This run uses the ASAP7 PDK with modified .lib files. The gates' delay, capacitance and power values were changed, so the results differ from those of the original ASAP7. The other PDK files (.lef, .gds, wire RC) are unchanged.

`config.mk`:
```
export PLATFORM = asap7
export DESIGN_NAME = mem_access_unit_flat
export DESIGN_NICKNAME = d
export VERILOG_FILES = /design/src/rtl/mem_access_unit_if.sv /design/src/rtl/mem_access_unit.sv /design/src/flat_wrapper.sv
export SDC_FILE = /design/constraint.sdc
export NUM_CORES = 1
export LEC_CHECK = 0
export BC_NLDM_LIB_FILES = /design/modified/asap7sc7p5t_AO_RVT_FF_nldm_211120.lib /design/modified/asap7sc7p5t_INVBUF_RVT_FF_nldm_220122.lib /design/modified/asap7sc7p5t_OA_RVT_FF_nldm_211120.lib /design/modified/asap7sc7p5t_SIMPLE_RVT_FF_nldm_211120.lib /design/modified/asap7sc7p5t_SEQ_RVT_FF_nldm_220123.lib
export BUFFER_PORTS_ARGS = -buffer_cell BUFx2_ASAP7_75t_R
export CORE_UTILIZATION = 44
export CORNER = BC
export DETAILED_ROUTE_END_ITERATION = 6
export PLACE_DENSITY = 0.7
export SLEW_MARGIN = 25
export SYNTH_ARGS = -nofsm -noshare
export SYNTH_HDL_FRONTEND = slang
export SYNTH_SLANG_ARGS = --single-unit
```
`constraint.sdc`:
```
# times in ps, capacitances in fF
create_clock -name clk -period 330 [get_ports clk]
set_input_delay 0 -clock clk [delete_from_list [all_inputs] [get_ports clk]]
set_output_delay 0 -clock clk [all_outputs]
set_load 0.5 [all_outputs]
```
`src/rtl/mem_access_unit_if.sv`:
```
// mem_access_unit_if
//   Bundles the request, data-memory and writeback-response signals of the
//   memory-stage access sequencer.
//   modport master : the access unit (accepts requests, drives the memory bus
//                    and the response)
//   modport slave  : the surrounding pipeline/memory (drives requests and the
//                    memory acknowledge, consumes the response)
interface mem_access_unit_if;
    // request from the address stage
    logic        req_valid;
    logic        req_ready;
    logic [5:0]  aluSelect;
    logic [31:0] address;
    logic [31:0] store_data;
    logic [4:0]  rd_in;
    logic        stall;
    // data-memory handshake
    logic        mem_req;
    logic        mem_we;
    logic [31:0] mem_addr;
    logic [31:0] mem_wdata;
    logic [3:0]  mem_wstrb;
    logic [31:0] mem_rdata;
    logic        mem_ack;
    // writeback response
    logic        resp_valid;
    logic        resp_is_load;
    logic        resp_err;
    logic [31:0] load_data;
    logic [4:0]  rd_out;

    modport master (
        input  req_valid, aluSelect, address, store_data, rd_in,
               mem_rdata, mem_ack,
        output req_ready, stall, mem_req, mem_we, mem_addr, mem_wdata,
               mem_wstrb, resp_valid, resp_is_load, resp_err, load_data, rd_out
    );

    modport slave (
        output req_valid, aluSelect, address, store_data, rd_in,
               mem_rdata, mem_ack,
        input  req_ready, stall, mem_req, mem_we, mem_addr, mem_wdata,
               mem_wstrb, resp_valid, resp_is_load, resp_err, load_data, rd_out
    );
endinterface

```
`src/rtl/mem_access_unit.sv`:
```
// mem_access_unit
//   Memory-stage data-access sequencer. Takes an effective address, op code,
//   store data and destination tag; runs one word-aligned request/acknowledge
//   access on the data-memory bus (byte strobes, lane-replicated write data);
//   aligns and sign/zero-extends load data; holds stall while busy and issues
//   a one-cycle response to writeback.
//   Ports:
//     clk   - system clock, rising edge
//     reset - asynchronous, active-high reset
//     bus   - mem_access_unit_if.master (request, memory bus, response)
//   Parameters:
//     TIMEOUT_CYCLES - cycles to wait for mem_ack before aborting (0 = never)
//     TIMEOUT_W      - width of the wait counter
//   Optional build macro:
//     MISALIGN_TRAP_EN - misaligned half/word accesses skip the memory bus and
//                        respond immediately with resp_err=1
module mem_access_unit #(
    parameter int unsigned TIMEOUT_CYCLES = 16,
    parameter int unsigned TIMEOUT_W      = 8
) (
    input logic               clk,
    input logic               reset,
    mem_access_unit_if.master bus
);
    typedef enum logic [1:0] {IDLE, ACCESS, RESP} state_t;

    localparam logic [5:0] OP_LB  = 6'h0B;
    localparam logic [5:0] OP_LH  = 6'h0C;
    localparam logic [5:0] OP_LW  = 6'h0D;
    localparam logic [5:0] OP_LBU = 6'h0E;
    localparam logic [5:0] OP_LHU = 6'h0F;
    localparam logic [5:0] OP_SB  = 6'h10;
    localparam logic [5:0] OP_SH  = 6'h11;
    localparam logic [5:0] OP_SW  = 6'h12;

    state_t               state;
    logic [TIMEOUT_W-1:0] cnt;
    logic [5:0]           op_q;
    logic [1:0]           off_q;

    logic        op_valid;
    logic        op_is_load;
    logic        q_is_load;
    logic        misalign;
    logic [3:0]  wstrb_n;
    logic [31:0] wdata_n;
    logic [7:0]  byte_v;
    logic [15:0] half_v;
    logic [31:0] rdata_x;
    logic        timeout_hit;

    // Request decode: validity, strobes and replicated write data.
    always_comb begin
        op_valid   = (bus.aluSelect >= OP_LB) && (bus.aluSelect <= OP_SW);
        op_is_load = (bus.aluSelect <= OP_LHU);
        wstrb_n    = '0;
        wdata_n    = '0;
        misalign   = 1'b0;
        case (bus.aluSelect)
            OP_SB: begin
                wstrb_n = 4'b0001 << bus.address[1:0];
                wdata_n = {4{bus.store_data[7:0]}};
            end
            OP_SH: begin
                wstrb_n = bus.address[1] ? 4'b1100 : 4'b0011;
                wdata_n = {2{bus.store_data[15:0]}};
            end
            OP_SW: begin
                wstrb_n = 4'b1111;
                wdata_n = bus.store_data;
            end
            default: ;
        endcase
`ifdef MISALIGN_TRAP_EN
        case (bus.aluSelect)
            OP_LH, OP_LHU, OP_SH: misalign = bus.address[0];
            OP_LW, OP_SW:         misalign = |bus.address[1:0];
            default:              misalign = 1'b0;
        endcase
`endif
    end

    // Load alignment from the registered op/offset; stores yield 0.
    always_comb begin
        q_is_load = (op_q <= OP_LHU);
        byte_v    = 8'(bus.mem_rdata >> {off_q, 3'b000});
        half_v    = off_q[1] ? bus.mem_rdata[31:16] : bus.mem_rdata[15:0];
        case (op_q)
            OP_LB:   rdata_x = {{24{byte_v[7]}}, byte_v};
            OP_LBU:  rdata_x = {24'd0, byte_v};
            OP_LH:   rdata_x = {{16{half_v[15]}}, half_v};
            OP_LHU:  rdata_x = {16'd0, half_v};
            OP_LW:   rdata_x = bus.mem_rdata;
            default: rdata_x = '0;
        endcase
        timeout_hit = (TIMEOUT_CYCLES != 0) &&
                      ((32'(cnt) + 32'd1) == 32'(TIMEOUT_CYCLES));
    end

    always_ff @(posedge clk or posedge reset) begin
        if (reset) begin
            state            <= IDLE;
            cnt              <= '0;
            op_q             <= '0;
            off_q            <= '0;
            bus.req_ready    <= 1'b1;
            bus.stall        <= 1'b0;
            bus.mem_req      <= 1'b0;
            bus.mem_we       <= 1'b0;
            bus.mem_addr     <= '0;
            bus.mem_wdata    <= '0;
            bus.mem_wstrb    <= '0;
            bus.resp_valid   <= 1'b0;
            bus.resp_is_load <= 1'b0;
            bus.resp_err     <= 1'b0;
            bus.load_data    <= '0;
            bus.rd_out       <= '0;
        end else begin
            case (state)
                IDLE: begin
                    if (bus.req_valid && op_valid) begin
                        op_q          <= bus.aluSelect;
                        off_q         <= bus.address[1:0];
                        bus.rd_out    <= bus.rd_in;
                        bus.req_ready <= 1'b0;
                        bus.stall     <= 1'b1;
                        if (misalign) begin
                            // Trapped access: straight to the response, bus untouched.
                            state            <= RESP;
                            bus.resp_valid   <= 1'b1;
                            bus.resp_err     <= 1'b1;
                            bus.resp_is_load <= op_is_load;
                            bus.load_data    <= '0;
                        end else begin
                            state         <= ACCESS;
                            bus.mem_req   <= 1'b1;
                            bus.mem_we    <= ~op_is_load;
                            bus.mem_addr  <= {bus.address[31:2], 2'b00};
                            bus.mem_wdata <= wdata_n;
                            bus.mem_wstrb <= wstrb_n;
                        end
                    end
                end
                ACCESS: begin
                    if (bus.mem_ack || timeout_hit) begin
                        state            <= RESP;
                        bus.mem_req      <= 1'b0;
                        bus.mem_we       <= 1'b0;
                        bus.mem_addr     <= '0;
                        bus.mem_wdata    <= '0;
                        bus.mem_wstrb    <= '0;
                        bus.resp_valid   <= 1'b1;
                        bus.resp_is_load <= q_is_load;
                        // An ack in the timeout cycle still completes normally.
                        bus.resp_err     <= ~bus.mem_ack;
                        bus.load_data    <= bus.mem_ack ? rdata_x : '0;
                    end else begin
                        cnt <= cnt + 1'b1;
                    end
                end
                RESP: begin
                    state            <= IDLE;
                    cnt              <= '0;
                    bus.req_ready    <= 1'b1;
                    bus.stall        <= 1'b0;
                    bus.resp_valid   <= 1'b0;
                    bus.resp_is_load <= 1'b0;
                    bus.resp_err     <= 1'b0;
                    bus.load_data    <= '0;
                    bus.rd_out       <= '0;
                end
                default: state <= IDLE;
            endcase
        end
    end
endmodule
```
`src/flat_wrapper.sv`:
```
// flat-port wrapper written by rule: the top's interface ports become plain ports
module mem_access_unit_flat 
#(
    parameter int unsigned TIMEOUT_CYCLES = 16,
    parameter int unsigned TIMEOUT_W      = 8
)
  (clk, reset, bus_req_valid, bus_aluSelect, bus_address, bus_store_data, bus_rd_in, bus_mem_rdata, bus_mem_ack, bus_req_ready, bus_stall, bus_mem_req, bus_mem_we, bus_mem_addr, bus_mem_wdata, bus_mem_wstrb, bus_resp_valid, bus_resp_is_load, bus_resp_err, bus_load_data, bus_rd_out);
  mem_access_unit_if bus_i ();
  input logic clk;
  input logic reset;
  input wire logic [$bits(bus_i.req_valid)-1:0] bus_req_valid;
  input wire logic [$bits(bus_i.aluSelect)-1:0] bus_aluSelect;
  input wire logic [$bits(bus_i.address)-1:0] bus_address;
  input wire logic [$bits(bus_i.store_data)-1:0] bus_store_data;
  input wire logic [$bits(bus_i.rd_in)-1:0] bus_rd_in;
  input wire logic [$bits(bus_i.mem_rdata)-1:0] bus_mem_rdata;
  input wire logic [$bits(bus_i.mem_ack)-1:0] bus_mem_ack;
  output wire logic [$bits(bus_i.req_ready)-1:0] bus_req_ready;
  output wire logic [$bits(bus_i.stall)-1:0] bus_stall;
  output wire logic [$bits(bus_i.mem_req)-1:0] bus_mem_req;
  output wire logic [$bits(bus_i.mem_we)-1:0] bus_mem_we;
  output wire logic [$bits(bus_i.mem_addr)-1:0] bus_mem_addr;
  output wire logic [$bits(bus_i.mem_wdata)-1:0] bus_mem_wdata;
  output wire logic [$bits(bus_i.mem_wstrb)-1:0] bus_mem_wstrb;
  output wire logic [$bits(bus_i.resp_valid)-1:0] bus_resp_valid;
  output wire logic [$bits(bus_i.resp_is_load)-1:0] bus_resp_is_load;
  output wire logic [$bits(bus_i.resp_err)-1:0] bus_resp_err;
  output wire logic [$bits(bus_i.load_data)-1:0] bus_load_data;
  output wire logic [$bits(bus_i.rd_out)-1:0] bus_rd_out;
  assign bus_i.req_valid = bus_req_valid;
  assign bus_i.aluSelect = bus_aluSelect;
  assign bus_i.address = bus_address;
  assign bus_i.store_data = bus_store_data;
  assign bus_i.rd_in = bus_rd_in;
  assign bus_i.mem_rdata = bus_mem_rdata;
  assign bus_i.mem_ack = bus_mem_ack;
  assign bus_req_ready = bus_i.req_ready;
  assign bus_stall = bus_i.stall;
  assign bus_mem_req = bus_i.mem_req;
  assign bus_mem_we = bus_i.mem_we;
  assign bus_mem_addr = bus_i.mem_addr;
  assign bus_mem_wdata = bus_i.mem_wdata;
  assign bus_mem_wstrb = bus_i.mem_wstrb;
  assign bus_resp_valid = bus_i.resp_valid;
  assign bus_resp_is_load = bus_i.resp_is_load;
  assign bus_resp_err = bus_i.resp_err;
  assign bus_load_data = bus_i.load_data;
  assign bus_rd_out = bus_i.rd_out;
  mem_access_unit #(.TIMEOUT_CYCLES(TIMEOUT_CYCLES), .TIMEOUT_W(TIMEOUT_W)) u_core (.clk(clk), .reset(reset), .bus(bus_i));
endmodule
```
`asap7_excerpts/config.mk`:
```
# From asap7/config.mk (excerpt)
# A value set with ?= is a default, which the design's own settings replace.
export DONT_USE_CELLS          = *x1p*_ASAP7* *xp*_ASAP7*
export DONT_USE_CELLS          += SDF* ICG*
export IO_PLACER_H             ?= M4
export IO_PLACER_V             ?= M5
export PLACE_DENSITY ?= 0.60
export MIN_ROUTING_LAYER       ?= M2
export MIN_CLK_ROUTING_LAYER   ?= M4
export MAX_ROUTING_LAYER       ?= M7
```
`asap7_excerpts/tech.lef`:
```
# From asap7/lef/asap7_tech_1x_201209.lef (excerpt)
LAYER M2
  TYPE ROUTING ;
  DIRECTION HORIZONTAL ;
  WIDTH 0.018 ;
  PITCH 0.045 0.036 ;
END M2
LAYER M3
  TYPE ROUTING ;
  DIRECTION VERTICAL ;
  PITCH 0.036 ;
  WIDTH 0.018 ;
END M3
LAYER M4
  TYPE ROUTING ;
  DIRECTION HORIZONTAL ;
  PITCH 0.048 ;
  WIDTH 0.024 ;
END M4
LAYER M5
  TYPE ROUTING ;
  DIRECTION VERTICAL ;
  PITCH 0.048 ;
  WIDTH 0.024 ;
END M5
LAYER M6
  TYPE ROUTING ;
  DIRECTION HORIZONTAL ;
  PITCH 0.064 ;
  WIDTH 0.032 ;
END M6
LAYER M7
  TYPE ROUTING ;
  DIRECTION VERTICAL ;
  PITCH 0.064 ;
  WIDTH 0.032 ;
  TYPE ROUTING ;
  DIRECTION VERTICAL ;
END M7
# From asap7/lef/asap7sc7p5t_28_R_1x_220121a.lef (excerpt)
SITE asap7sc7p5t
  CLASS CORE ;
  SIZE 0.054 BY 0.270 ;
END asap7sc7p5t
```
`asap7_excerpts/setRC.tcl`:
```
# From asap7/setRC.tcl (excerpt)
# Resistance in kohm and capacitance in fF, per um of wire. Final timing uses extracted values instead.
set_layer_rc -layer M2 -resistance 4.62311E-02 -capacitance 1.84542E-01
set_layer_rc -layer M3 -resistance 3.63251E-02 -capacitance 1.53955E-01
set_layer_rc -layer M4 -resistance 2.03083E-02 -capacitance 1.89434E-01
set_layer_rc -layer M5 -resistance 1.93005E-02 -capacitance 1.71593E-01
set_layer_rc -layer M6 -resistance 1.18619E-02 -capacitance 1.76146E-01
set_layer_rc -layer M7 -resistance 1.25311E-02 -capacitance 1.47030E-01
set_wire_rc -signal -resistance 3.23151E-02 -capacitance 1.73323E-01
set_wire_rc -clock -resistance 5.13971E-02 -capacitance 1.44549E-01
```
`asap7_excerpts/modified/cells.lib`:
```
/* modified .lib (not the original values) */
/* Excerpt of the modified library that the flow read. It holds, for a selection of cell families,
   the type with the most total area after synthesis. It also covers part of the worst setup path
   after synthesis. Some of that path's arcs have their delay table, with only the index points near
   the path's slews and loads. The other tables are samples, cut to their first index points. All
   files have the units and conditions of the first. Everything else is left out. */
/* /design/modified/asap7sc7p5t_AO_RVT_FF_nldm_211120.lib (modified) */
library (asap7sc7p5t_AO_RVT_FF_nldm_211120) {
  delay_model : table_lookup;
  capacitive_load_unit (1,ff);
  leakage_power_unit : "1pW";
  time_unit : "1ps";
  voltage_unit : "1V";
  nom_voltage : 0.77;
  lu_table_template (delay_template_7x7_x1) {
    variable_1 : input_net_transition;
    variable_2 : total_output_net_capacitance;
  }
  power_lut_template (power_template_7x7_x1) {
    variable_1 : input_transition_time;
    variable_2 : total_output_net_capacitance;
  }
  cell (AO22x1_ASAP7_75t_R) {
    area : 0.13122;
    leakage_power () {
      value : 53.9082;
    }
    pin (Y) {
      direction : output;
      function : "(A1 * A2) + (B1 * B2)";
      timing () {
        related_pin : "A1";
        timing_sense : positive_unate;
        timing_type : combinational;
        cell_rise (delay_template_7x7_x1) {
          index_1 ("5, 10, 20");
          index_2 ("0.72, 1.44");
          values ( \
            "11.9993, 13.918", \
            "12.7428, 14.659", \
            "14.1476, 16.0729" \
          );
        }
      }
      internal_power () {
        related_pin : "B2";
        when : "(!A1 * !A2 * B1)";
        rise_power (power_template_7x7_x1) {
          index_1 ("5, 10");
          index_2 ("0.72, 1.44");
          values ( \
            "0.170191, 0.17715", \
            "0.164416, 0.170969" \
          );
        }
      }
    }
    pin (A1) {
      direction : input;
      capacitance : 0.327946;
      rise_capacitance : 0.327946;
      fall_capacitance : 0.327761;
    }
    pin (A2) {
      direction : input;
      capacitance : 0.356363;
      rise_capacitance : 0.351988;
      fall_capacitance : 0.356363;
    }
    pin (B1) {
      direction : input;
      capacitance : 0.347194;
      rise_capacitance : 0.347194;
      fall_capacitance : 0.343092;
    }
    pin (B2) {
      direction : input;
      capacitance : 0.368242;
      rise_capacitance : 0.368242;
      fall_capacitance : 0.367786;
    }
  }
}
/* /design/modified/asap7sc7p5t_INVBUF_RVT_FF_nldm_220122.lib (modified) */
library (asap7sc7p5t_INVBUF_RVT_FF_nldm_211120) {
  lu_table_template (delay_template_7x7_x1) {
    variable_1 : input_net_transition;
    variable_2 : total_output_net_capacitance;
  }
  power_lut_template (power_template_7x7_x1) {
    variable_1 : input_transition_time;
    variable_2 : total_output_net_capacitance;
  }
  cell (BUFx2_ASAP7_75t_R) {
    area : 0.0729;
    leakage_power () {
      value : 50.4476;
    }
    pin (Y) {
      direction : output;
      function : "A";
      timing () {
        related_pin : "A";
        timing_sense : positive_unate;
        timing_type : combinational;
        cell_rise (delay_template_7x7_x1) {
          index_1 ("5, 10, 20");
          index_2 ("1.44, 2.88");
          values ( \
            "11.678, 13.7827", \
            "13.0813, 15.1805", \
            "15.568, 17.6542" \
          );
        }
      }
    }
    pin (A) {
      direction : input;
      capacitance : 0.444322;
      rise_capacitance : 0.444322;
      fall_capacitance : 0.444064;
    }
  }
  cell (INVx1_ASAP7_75t_R) {
    area : 0.04374;
    leakage_power () {
      value : 33.5947;
    }
    pin (Y) {
      direction : output;
      function : "!A";
      timing () {
        related_pin : "A";
        timing_sense : negative_unate;
        timing_type : combinational;
        cell_rise (delay_template_7x7_x1) {
          index_1 ("5, 10, 20");
          index_2 ("0.72, 1.44");
          values ( \
            "5.81731, 8.02926", \
            "7.47277, 9.91282", \
            "9.81556, 13.0567" \
          );
        }
      }
      internal_power () {
        related_pin : "A";
        rise_power (power_template_7x7_x1) {
          index_1 ("5, 10");
          index_2 ("0.72, 1.44, 2.88");
          values ( \
            "0.198265, 0.204194, 0.20906", \
            "0.190895, 0.194464, 0.198076" \
          );
        }
      }
    }
    pin (A) {
      direction : input;
      capacitance : 0.608507;
      rise_capacitance : 0.608473;
      fall_capacitance : 0.608507;
    }
  }
}
/* /design/modified/asap7sc7p5t_OA_RVT_FF_nldm_211120.lib (modified) */
library (asap7sc7p5t_OA_RVT_FF_nldm_211120) {
  lu_table_template (delay_template_7x7_x1) {
    variable_1 : input_net_transition;
    variable_2 : total_output_net_capacitance;
  }
  cell (OA211x2_ASAP7_75t_R) {
    area : 0.11664;
    leakage_power () {
      value : 68.1194;
    }
    pin (Y) {
      direction : output;
      function : "(A1 * B * C) + (A2 * B * C)";
      timing () {
        related_pin : "A1";
        timing_sense : positive_unate;
        timing_type : combinational;
        cell_rise (delay_template_7x7_x1) {
          index_1 ("5, 10");
          index_2 ("1.44, 2.88, 5.76");
          values ( \
            "15.8744, 18.2397, 22.1462", \
            "17.0385, 19.3253, 23.2507" \
          );
        }
      }
    }
    pin (A1) {
      direction : input;
      capacitance : 0.465403;
      rise_capacitance : 0.46151;
      fall_capacitance : 0.465403;
    }
    pin (A2) {
      direction : input;
      capacitance : 0.49056;
      rise_capacitance : 0.490258;
      fall_capacitance : 0.49056;
    }
    pin (B) {
      direction : input;
      capacitance : 0.375835;
      rise_capacitance : 0.375835;
      fall_capacitance : 0.37005;
    }
    pin (C) {
      direction : input;
      capacitance : 0.384644;
      rise_capacitance : 0.384644;
      fall_capacitance : 0.377662;
    }
  }
}
/* /design/modified/asap7sc7p5t_SIMPLE_RVT_FF_nldm_211120.lib (modified) */
library (asap7sc7p5t_SIMPLE_RVT_FF_nldm_250407) {
  lu_table_template (delay_template_7x7) {
    variable_1 : input_net_transition;
    variable_2 : total_output_net_capacitance;
  }
  cell (AND2x2_ASAP7_75t_R) {
    area : 0.08748;
    cell_leakage_power : 92.3034;
    leakage_power () {
      value : 92.3034;
    }
    pin (Y) {
      direction : output;
      function : "(A * B)";
    }
    pin (A) {
      direction : input;
      capacitance : 0.63339;
      rise_capacitance : 0.63339;
      fall_capacitance : 0.620744;
    }
    pin (B) {
      direction : input;
      capacitance : 0.646252;
      rise_capacitance : 0.645276;
      fall_capacitance : 0.646252;
    }
  }
  cell (AND2x4_ASAP7_75t_R) {
    area : 0.1458;
    pin (Y) {
      direction : output;
      function : "(A * B)";
      timing () {
        related_pin : "B";
        timing_sense : positive_unate;
        timing_type : combinational;
        cell_rise (delay_template_7x7) {
          index_1 ("5, 10");
          index_2 ("2.88, 5.76");
          values ( \
            "16.859, 19.8542", \
            "18.6076, 21.5981" \
          );
        }
      }
    }
    pin (A) {
      direction : input;
      capacitance : 1.26368;
      rise_capacitance : 1.26368;
      fall_capacitance : 1.23836;
    }
    pin (B) {
      direction : input;
      capacitance : 1.21778;
      rise_capacitance : 1.21561;
      fall_capacitance : 1.21778;
    }
  }
  cell (NAND2x1_ASAP7_75t_R) {
    area : 0.08748;
    cell_leakage_power : 92.739;
    leakage_power () {
      value : 92.739;
    }
    pin (Y) {
      direction : output;
      function : "(!A) + (!B)";
      timing () {
        related_pin : "A";
        timing_sense : negative_unate;
        timing_type : combinational;
        cell_rise (delay_template_7x7) {
          index_1 ("5, 10, 20");
          index_2 ("0.72, 1.44");
          values ( \
            "6.9019, 8.68391", \
            "8.36064, 10.1533", \
            "10.9419, 13.0749" \
          );
        }
      }
    }
    pin (A) {
      direction : input;
      capacitance : 1.07898;
      rise_capacitance : 1.07898;
      fall_capacitance : 1.04531;
    }
    pin (B) {
      direction : input;
      capacitance : 1.08055;
      rise_capacitance : 1.07894;
      fall_capacitance : 1.08055;
    }
  }
  cell (NOR2x1_ASAP7_75t_R) {
    area : 0.08748;
    cell_leakage_power : 40.3682;
    leakage_power () {
      value : 40.3682;
    }
    pin (Y) {
      direction : output;
      function : "(!A * !B)";
      timing () {
        related_pin : "A";
        timing_sense : negative_unate;
        timing_type : combinational;
        cell_rise (delay_template_7x7) {
          index_1 ("5, 10, 20");
          index_2 ("0.72, 1.44");
          values ( \
            "4.73646, 6.05516", \
            "5.58723, 6.94802", \
            "6.68329, 8.30574" \
          );
        }
      }
    }
    pin (A) {
      direction : input;
      capacitance : 1.01318;
      rise_capacitance : 0.979058;
      fall_capacitance : 1.01318;
    }
    pin (B) {
      direction : input;
      capacitance : 1.0269;
      rise_capacitance : 1.0269;
      fall_capacitance : 1.02507;
    }
  }
  cell (OR3x1_ASAP7_75t_R) {
    area : 0.08748;
    cell_leakage_power : 62.6138;
    leakage_power () {
      value : 62.6138;
    }
    pin (Y) {
      direction : output;
      function : "(A) + (B) + (C)";
    }
    pin (A) {
      direction : input;
      capacitance : 0.634084;
      rise_capacitance : 0.634084;
      fall_capacitance : 0.632893;
    }
    pin (B) {
      direction : input;
      capacitance : 0.594791;
      rise_capacitance : 0.583416;
      fall_capacitance : 0.594791;
    }
    pin (C) {
      direction : input;
      capacitance : 0.62688;
      rise_capacitance : 0.614168;
      fall_capacitance : 0.62688;
    }
  }
  cell (OR4x1_ASAP7_75t_R) {
    area : 0.10206;
    pin (Y) {
      direction : output;
      function : "(A) + (B) + (C) + (D)";
      timing () {
        related_pin : "C";
        timing_sense : positive_unate;
        timing_type : combinational;
        cell_fall (delay_template_7x7) {
          index_1 ("20, 40");
          index_2 ("0.72, 1.44");
          values ( \
            "29.8851, 32.9799", \
            "33.0983, 36.31" \
          );
        }
      }
      timing () {
        related_pin : "D";
        timing_sense : positive_unate;
        timing_type : combinational;
        cell_fall (delay_template_7x7) {
          index_1 ("5, 10, 20, 40, 80");
          index_2 ("0.72, 1.44, 2.88, 5.76, 11.52");
          values ( \
            "27.5156, 30.6235, 35.7071, 44.2646, 59.5119", \
            "28.3742, 31.4798, 36.558, 45.1147, 60.3614", \
            "30.0009, 33.1151, 38.193, 46.7342, 61.9979", \
            "32.5676, 35.7479, 40.8991, 49.5131, 64.7944", \
            "36.2463, 39.511, 44.7908, 53.5909, 69.1186" \
          );
        }
      }
    }
    pin (A) {
      direction : input;
      capacitance : 0.637222;
      rise_capacitance : 0.637222;
      fall_capacitance : 0.635719;
    }
    pin (B) {
      direction : input;
      capacitance : 0.595236;
      rise_capacitance : 0.58408;
      fall_capacitance : 0.595236;
    }
    pin (C) {
      direction : input;
      capacitance : 0.593964;
      rise_capacitance : 0.581676;
      fall_capacitance : 0.593964;
    }
    pin (D) {
      direction : input;
      capacitance : 0.61153;
      rise_capacitance : 0.59817;
      fall_capacitance : 0.61153;
    }
  }
  cell (TIEHIx1_ASAP7_75t_R) {
    area : 0.04374;
    cell_leakage_power : 0.605392;
    leakage_power () {
      value : 0.605392;
    }
    pin (H) {
      direction : output;
      function : "1";
    }
  }
  cell (XOR2x2_ASAP7_75t_R) {
    area : 0.16038;
    cell_leakage_power : 97.7864;
    leakage_power () {
      value : 97.7864;
    }
    pin (Y) {
      direction : output;
      function : "(A * !B) + (!A * B)";
      timing () {
        related_pin : "B";
        timing_sense : non_unate;
        timing_type : combinational;
        cell_rise (delay_template_7x7) {
          index_1 ("10, 20, 40");
          index_2 ("1.44, 2.88");
          values ( \
            "18.7902, 20.7332", \
            "20.9807, 22.922", \
            "24.258, 26.1907" \
          );
        }
      }
    }
    pin (A) {
      direction : input;
      capacitance : 1.01574;
      rise_capacitance : 0.937093;
      fall_capacitance : 1.01574;
    }
    pin (B) {
      direction : input;
      capacitance : 1.10337;
      rise_capacitance : 1.10337;
      fall_capacitance : 1.0967;
    }
  }
}
/* /design/modified/asap7sc7p5t_SEQ_RVT_FF_nldm_220123.lib (modified) */
library (asap7sc7p5t_SEQ_RVT_FF_nldm_220123) {
  lu_table_template (delay_template_7x7) {
    variable_1 : input_net_transition;
    variable_2 : total_output_net_capacitance;
  }
  power_lut_template (passive_power_template_7x1) {
    variable_1 : input_transition_time;
  }
  cell (DFFASRHQNx1_ASAP7_75t_R) {
    area : 0.37908;
    leakage_power () {
      value : 198.298;
    }
    pin (QN) {
      direction : output;
      function : "IQN";
      timing () {
        related_pin : "CLK";
        timing_sense : non_unate;
        timing_type : rising_edge;
        cell_fall (delay_template_7x7) {
          index_1 ("5, 10");
          index_2 ("1.44, 2.88, 5.76, 11.52");
          values ( \
            "40.8451, 47.2242, 56.9538, 72.645", \
            "42.3977, 48.7774, 58.5041, 74.1947" \
          );
        }
      }
    }
    pin (CLK) {
      direction : input;
      capacitance : 0.377364;
      rise_capacitance : 0.377364;
      fall_capacitance : 0.377219;
      internal_power () {
        when : "(!D * !RESETN * !SETN * !QN)";
        rise_power (passive_power_template_7x1) {
          index_1 ("5, 10");
          values ( \
            "0.44823, 0.441744" \
          );
        }
      }
    }
    pin (D) {
      direction : input;
      capacitance : 0.467572;
      rise_capacitance : 0.467572;
      fall_capacitance : 0.465383;
    }
    pin (RESETN) {
      direction : input;
      capacitance : 0.602182;
      rise_capacitance : 0.602182;
      fall_capacitance : 0.600227;
    }
    pin (SETN) {
      direction : input;
      capacitance : 0.873345;
      rise_capacitance : 0.871582;
      fall_capacitance : 0.873345;
    }
    ff (IQN,IQNN) {
      clear : "!SETN";
      clocked_on : "CLK";
      next_state : "!D";
      preset : "!RESETN";
    }
  }
}
```
(results with the modified .lib)
# The excerpt's cells in the synthesized netlist

Instances and area:

| cell                          | number | area (µm²) |
|---|---|---|
| DFFASRHQNx1                   | 128    | 48.522 |
| INVx1                         | 143    | 6.255 |
| AO22x1                        | 46     | 6.036 |
| BUFx2                         | 55     | 4.010 |
| AND2x2                        | 31     | 2.712 |
| OA211x2                       | 22     | 2.566 |
| NAND2x1                       | 14     | 1.225 |
| NOR2x1                        | 11     | 0.962 |
| XOR2x2                        | 4      | 0.642 |
| OR3x1                         | 7      | 0.612 |
| OR4x1                         | 4      | 0.408 |
| AND2x4                        | 1      | 0.146 |
| TIEHIx1                       | 1      | 0.044 |
| types not in the excerpt (27) | 210    | 24.903 |
| all cells                     | 677    | 99.042 |

# Cell delays on the worst setup path before layout

OpenSTA, ideal clock, no wires.

Path kind: flip-flop to flip-flop
Clock arrival at the launching flip-flop: 0.0 ps

Arc by arc:

| cell        | pins    | edge in and out | input transition (ps) | load (fF) | cell delay (ps) |
|---|---|---|---|---|---|
| DFFASRHQNx1 | CLK->QN | rise->fall      | 0.0                   | 3.39      | 47.4 |
| OR4x1       | C->Y    | fall->fall      | 29.5                  | 1.12      | 33.2 |
| OR4x1       | D->Y    | fall->fall      | 13.3                  | 3.61      | 39.3 |
| OR4x1       | D->Y    | fall->fall      | 26.2                  | 1.10      | 32.4 |
| XOR2x2      | B->Y    | fall->rise      | 13.2                  | 1.22      | 19.2 |
| AND2x4      | B->Y    | rise->rise      | 6.2                   | 0.47      | 14.8 |

Data arrival time: 186.2 ps
Required time: 315.2 ps
Slack: 129.0 ps

(results with the modified .lib)
==> summary.md <==
| Metric | Value |
|---|---|
| Status | finished with violations |
| Failing checks | negative hold slack |
| Vias in the first global route | 8,433 |
| CTS buffer count | 17 |
| Layout area overhead | 56.4% |
| Hpwl dp | 1.77 mm |
| Die area | 289 um^2 |
| Largest net degree at the start of global routing | 69 |
| Clk buf depth | 2 |
| Worst R2R Start | u_core.off_q[1] |
| First-pass GRT wire length | 4.21 mm |
| GRT Resource Usage Total | 11.3% |
| Max VDD drop | 5.21 mV |
| Max Cap Viol | 0 |
| Antenna-violating nets left | 0 |
| Main synth FF type | DFFASRHQNx1 |
| Cells after Synth | 677 |
| Startpoint types | flop |
| H-tree depth | 4 |
| WS Path Type | flop to flop |
| Setup_tns | 0 ps |
| Top-count cell post-synth | INVx1 |
| Gr ovfl total | 0 |
| First DRT Iteration DRCs | 212 |
| Critical path fanouts, max | 19 |
| Relative slew slack | 41.4% |
| Via/cell ratio | 6.55 |
| Starting Density | 44.6% |
| Power density cells | 14,700 mW/mm^2 |
| Post-Route WL | 3.00 mm |
| WP data arrival | 281 ps |
| Synth top cells by count | 143 x INVx1, 128 x DFFASRHQNx1, 55 x BUFx2 |
| Postcts setup bufs | 0 |
| RSZ-0062 raised after global routing | no |
| Via count | 9,970 |
| Layout Nets | 1,511 |
| DRC viols | 0 |
| Core box area | 222 um^2 |
| CTS tree | done |
| PnR Total Power | 2270 uW |
| Avg WL per Cell | 1.97 um |
| Final setup viols | 0 |
| Mapped cell area | 99.0 um^2 |
| Cells on worst reg2reg path | 5 |
| FF-to-FF End | u_core.bus.load_data[18] |
| Number of diodes | 0 |
| Distinct cells, synth | 40 |
| Flops & latches, synth | 128 |
| Reg clk slew, reported paths | 9 ps |
| CTS Root Cell | BUFx4 |
| Fin. Hold Viols | 2 |
| Proportion of layout cells with a drive suffix above 1 | 56.8% |
| CP required | 364 ps |
| FP Rows | 55 |
| Sequential cell area fraction in the yosys report | 49.0% |
| Skew final | 3.65 ps |
| Initial DRT Pass Iterations | 5 |
| Pleak | 0.0596 uW |
| Crit path capture type | flop |
| Skew-Pair Late Insertion Delay | 51 ps |
| Reg2Reg Setup Slack | 82 ps |
| Top cells by area, synth | DFFASRHQNx1 49%, INVx1 6.3%, AO22x1 6.1%, AO21x1 4.1%, BUFx2 4.0% |
| Minimum clock period | 248 ps |
| Post-cts repair resize count | 0 |
| Min-Delay Path Class | primary input to async pin |
| Die width | 17.0 um |
| Syn_area_per_cell | 0.146 um^2 |
| Hold_buf cts | 224 |
| Slew Limit Fails | 0 |
| Port bufs | 220 |
| Clk sinks | 128 |
| Die Ht | 17.0 um |
| Slew @ Worst Pin | 188 ps |
| Final GP Congestion | 0.554 |
| Synth warnings | 1 |
| Top-area cell type share of the netlist area | 49.0% |
| Largest area contributor in the netlist | DFFASRHQNx1 |
| Crit share post-route | 75.0% |
| Ys async rst share | 100% |
| Hold slack final | -1.63 ps |
| Max frequency | 4.04 GHz |
| Top-Level Pins | 223 |
cell type report:
class	count	area (um^2)
tap	110	3.21
sequential	128	48.5
fill	1032	67.2
clock buffer	22	4.72
clock inverter	10	0.729
inverter	146	6.44
multi-input combinational	337	38.8
tie	130	5.69
timing repair buffer	640	46.8
placed cells by master, fill, tap and decap left out, drive strengths merged, types with 7 or more instances in the layout:
master | Yosys | final
AO32 | 23 | 23
AND4 | 20 | 20
DFFASRHQN | 128 | 128
NAND2 | 15 | 15
TIEHI | 1 | 128
OAI22 | 17 | 17
OR3 | 7 | 7
OA211 | 22 | 22
BUF | 64 | 662
AND2 | 32 | 32
INV | 146 | 156
AO21 | 55 | 55
NOR2 | 11 | 11
AO22 | 66 | 66
AO222 | 15 | 15
OA21 | 16 | 16
worst max-delay path by stage:
stage                                from                        to  slack (ps)  depth (start not counted)
after global routing      u_core.off_q[1]  u_core.bus.load_data[18]          76                          5
final                     u_core.off_q[1]  u_core.bus.load_data[18]          82                          5
after floorplan                     reset      u_core.bus.req_ready          46                          1
after global placement    u_core.off_q[1]  u_core.bus.load_data[19]          89                          5
after detailed placement  u_core.off_q[1]  u_core.bus.load_data[22]          89                          5
after CTS                 u_core.off_q[1]  u_core.bus.load_data[29]          87                          5
sequential cells by signal, indices dropped and copies added (netlist names):
name,flops
u_core.bus.mem_addr,30
u_core.bus.resp_is_load,1
u_core.bus.load_data,32
u_core.bus.resp_err,1
u_core.bus.rd_out,5
u_core.bus.mem_we,1
u_core.op_q,6
u_core.bus.stall,1
u_core.bus.mem_req,1
u_core.off_q,2
u_core.bus.resp_valid,1
u_core.bus.mem_wdata,32
u_core.bus.req_ready,1
u_core.bus.mem_wstrb,4
u_core.cnt,8
u_core.state,2
where the power goes:
group / internal [uW] / total, uW / switching (uW)
Clock: 639 / 852 / 214
Sequential: 657 / 710 / 53.5
Combinational: 475 / 708 / 233
worst max-delay path, stage by stage (launching register included):
cell and delay (ps):
DFFASRHQNx1 85, AND2x2 31, AOI211x1 8, OR5x1 61, OA211x2 35, OAI22x1 8
metal layers:
layer	wire length, um	vias up	GRT usage [%]
M3	1550	889	23.3
M2	936	5267	25.4
M7	0	-	0
M4	376	156	3.05
M6	0	0	0
M5	144	0	3.58
M1	-	3658	-
logic make-up (layout without fill, tap and decap cells):
kind of cell / count (synthesis) / count (layout) / synth area share [%]
compound gates: 228 / 228 / 28.2
xor+xnor: 6 / 6 / 0.972
buf+inv: 210 / 818 / 11.8
flops: 128 / 128 / 49.0
other cells: 2 / 130 / 0.0883
simple gates: 103 / 103 / 9.95
stage by stage:
step	cell area, um^2	hold WS [ps]	instances	setup slack [ps]	util [%]
2_1_floorplan	105	-0.0938	805	46.2	-
3_3_place_gp	119	10.0	1077	89.0	53.7
3_5_place_dp	119	10.3	1077	88.8	53.7
6_report	155	-1.63	1523	82.4	69.7
4_1_cts	141	-28.1	1333	86.8	63.5
5_1_grt	155	-0.431	1523	76.5	69.7
(Power assumes the default switching activity.)
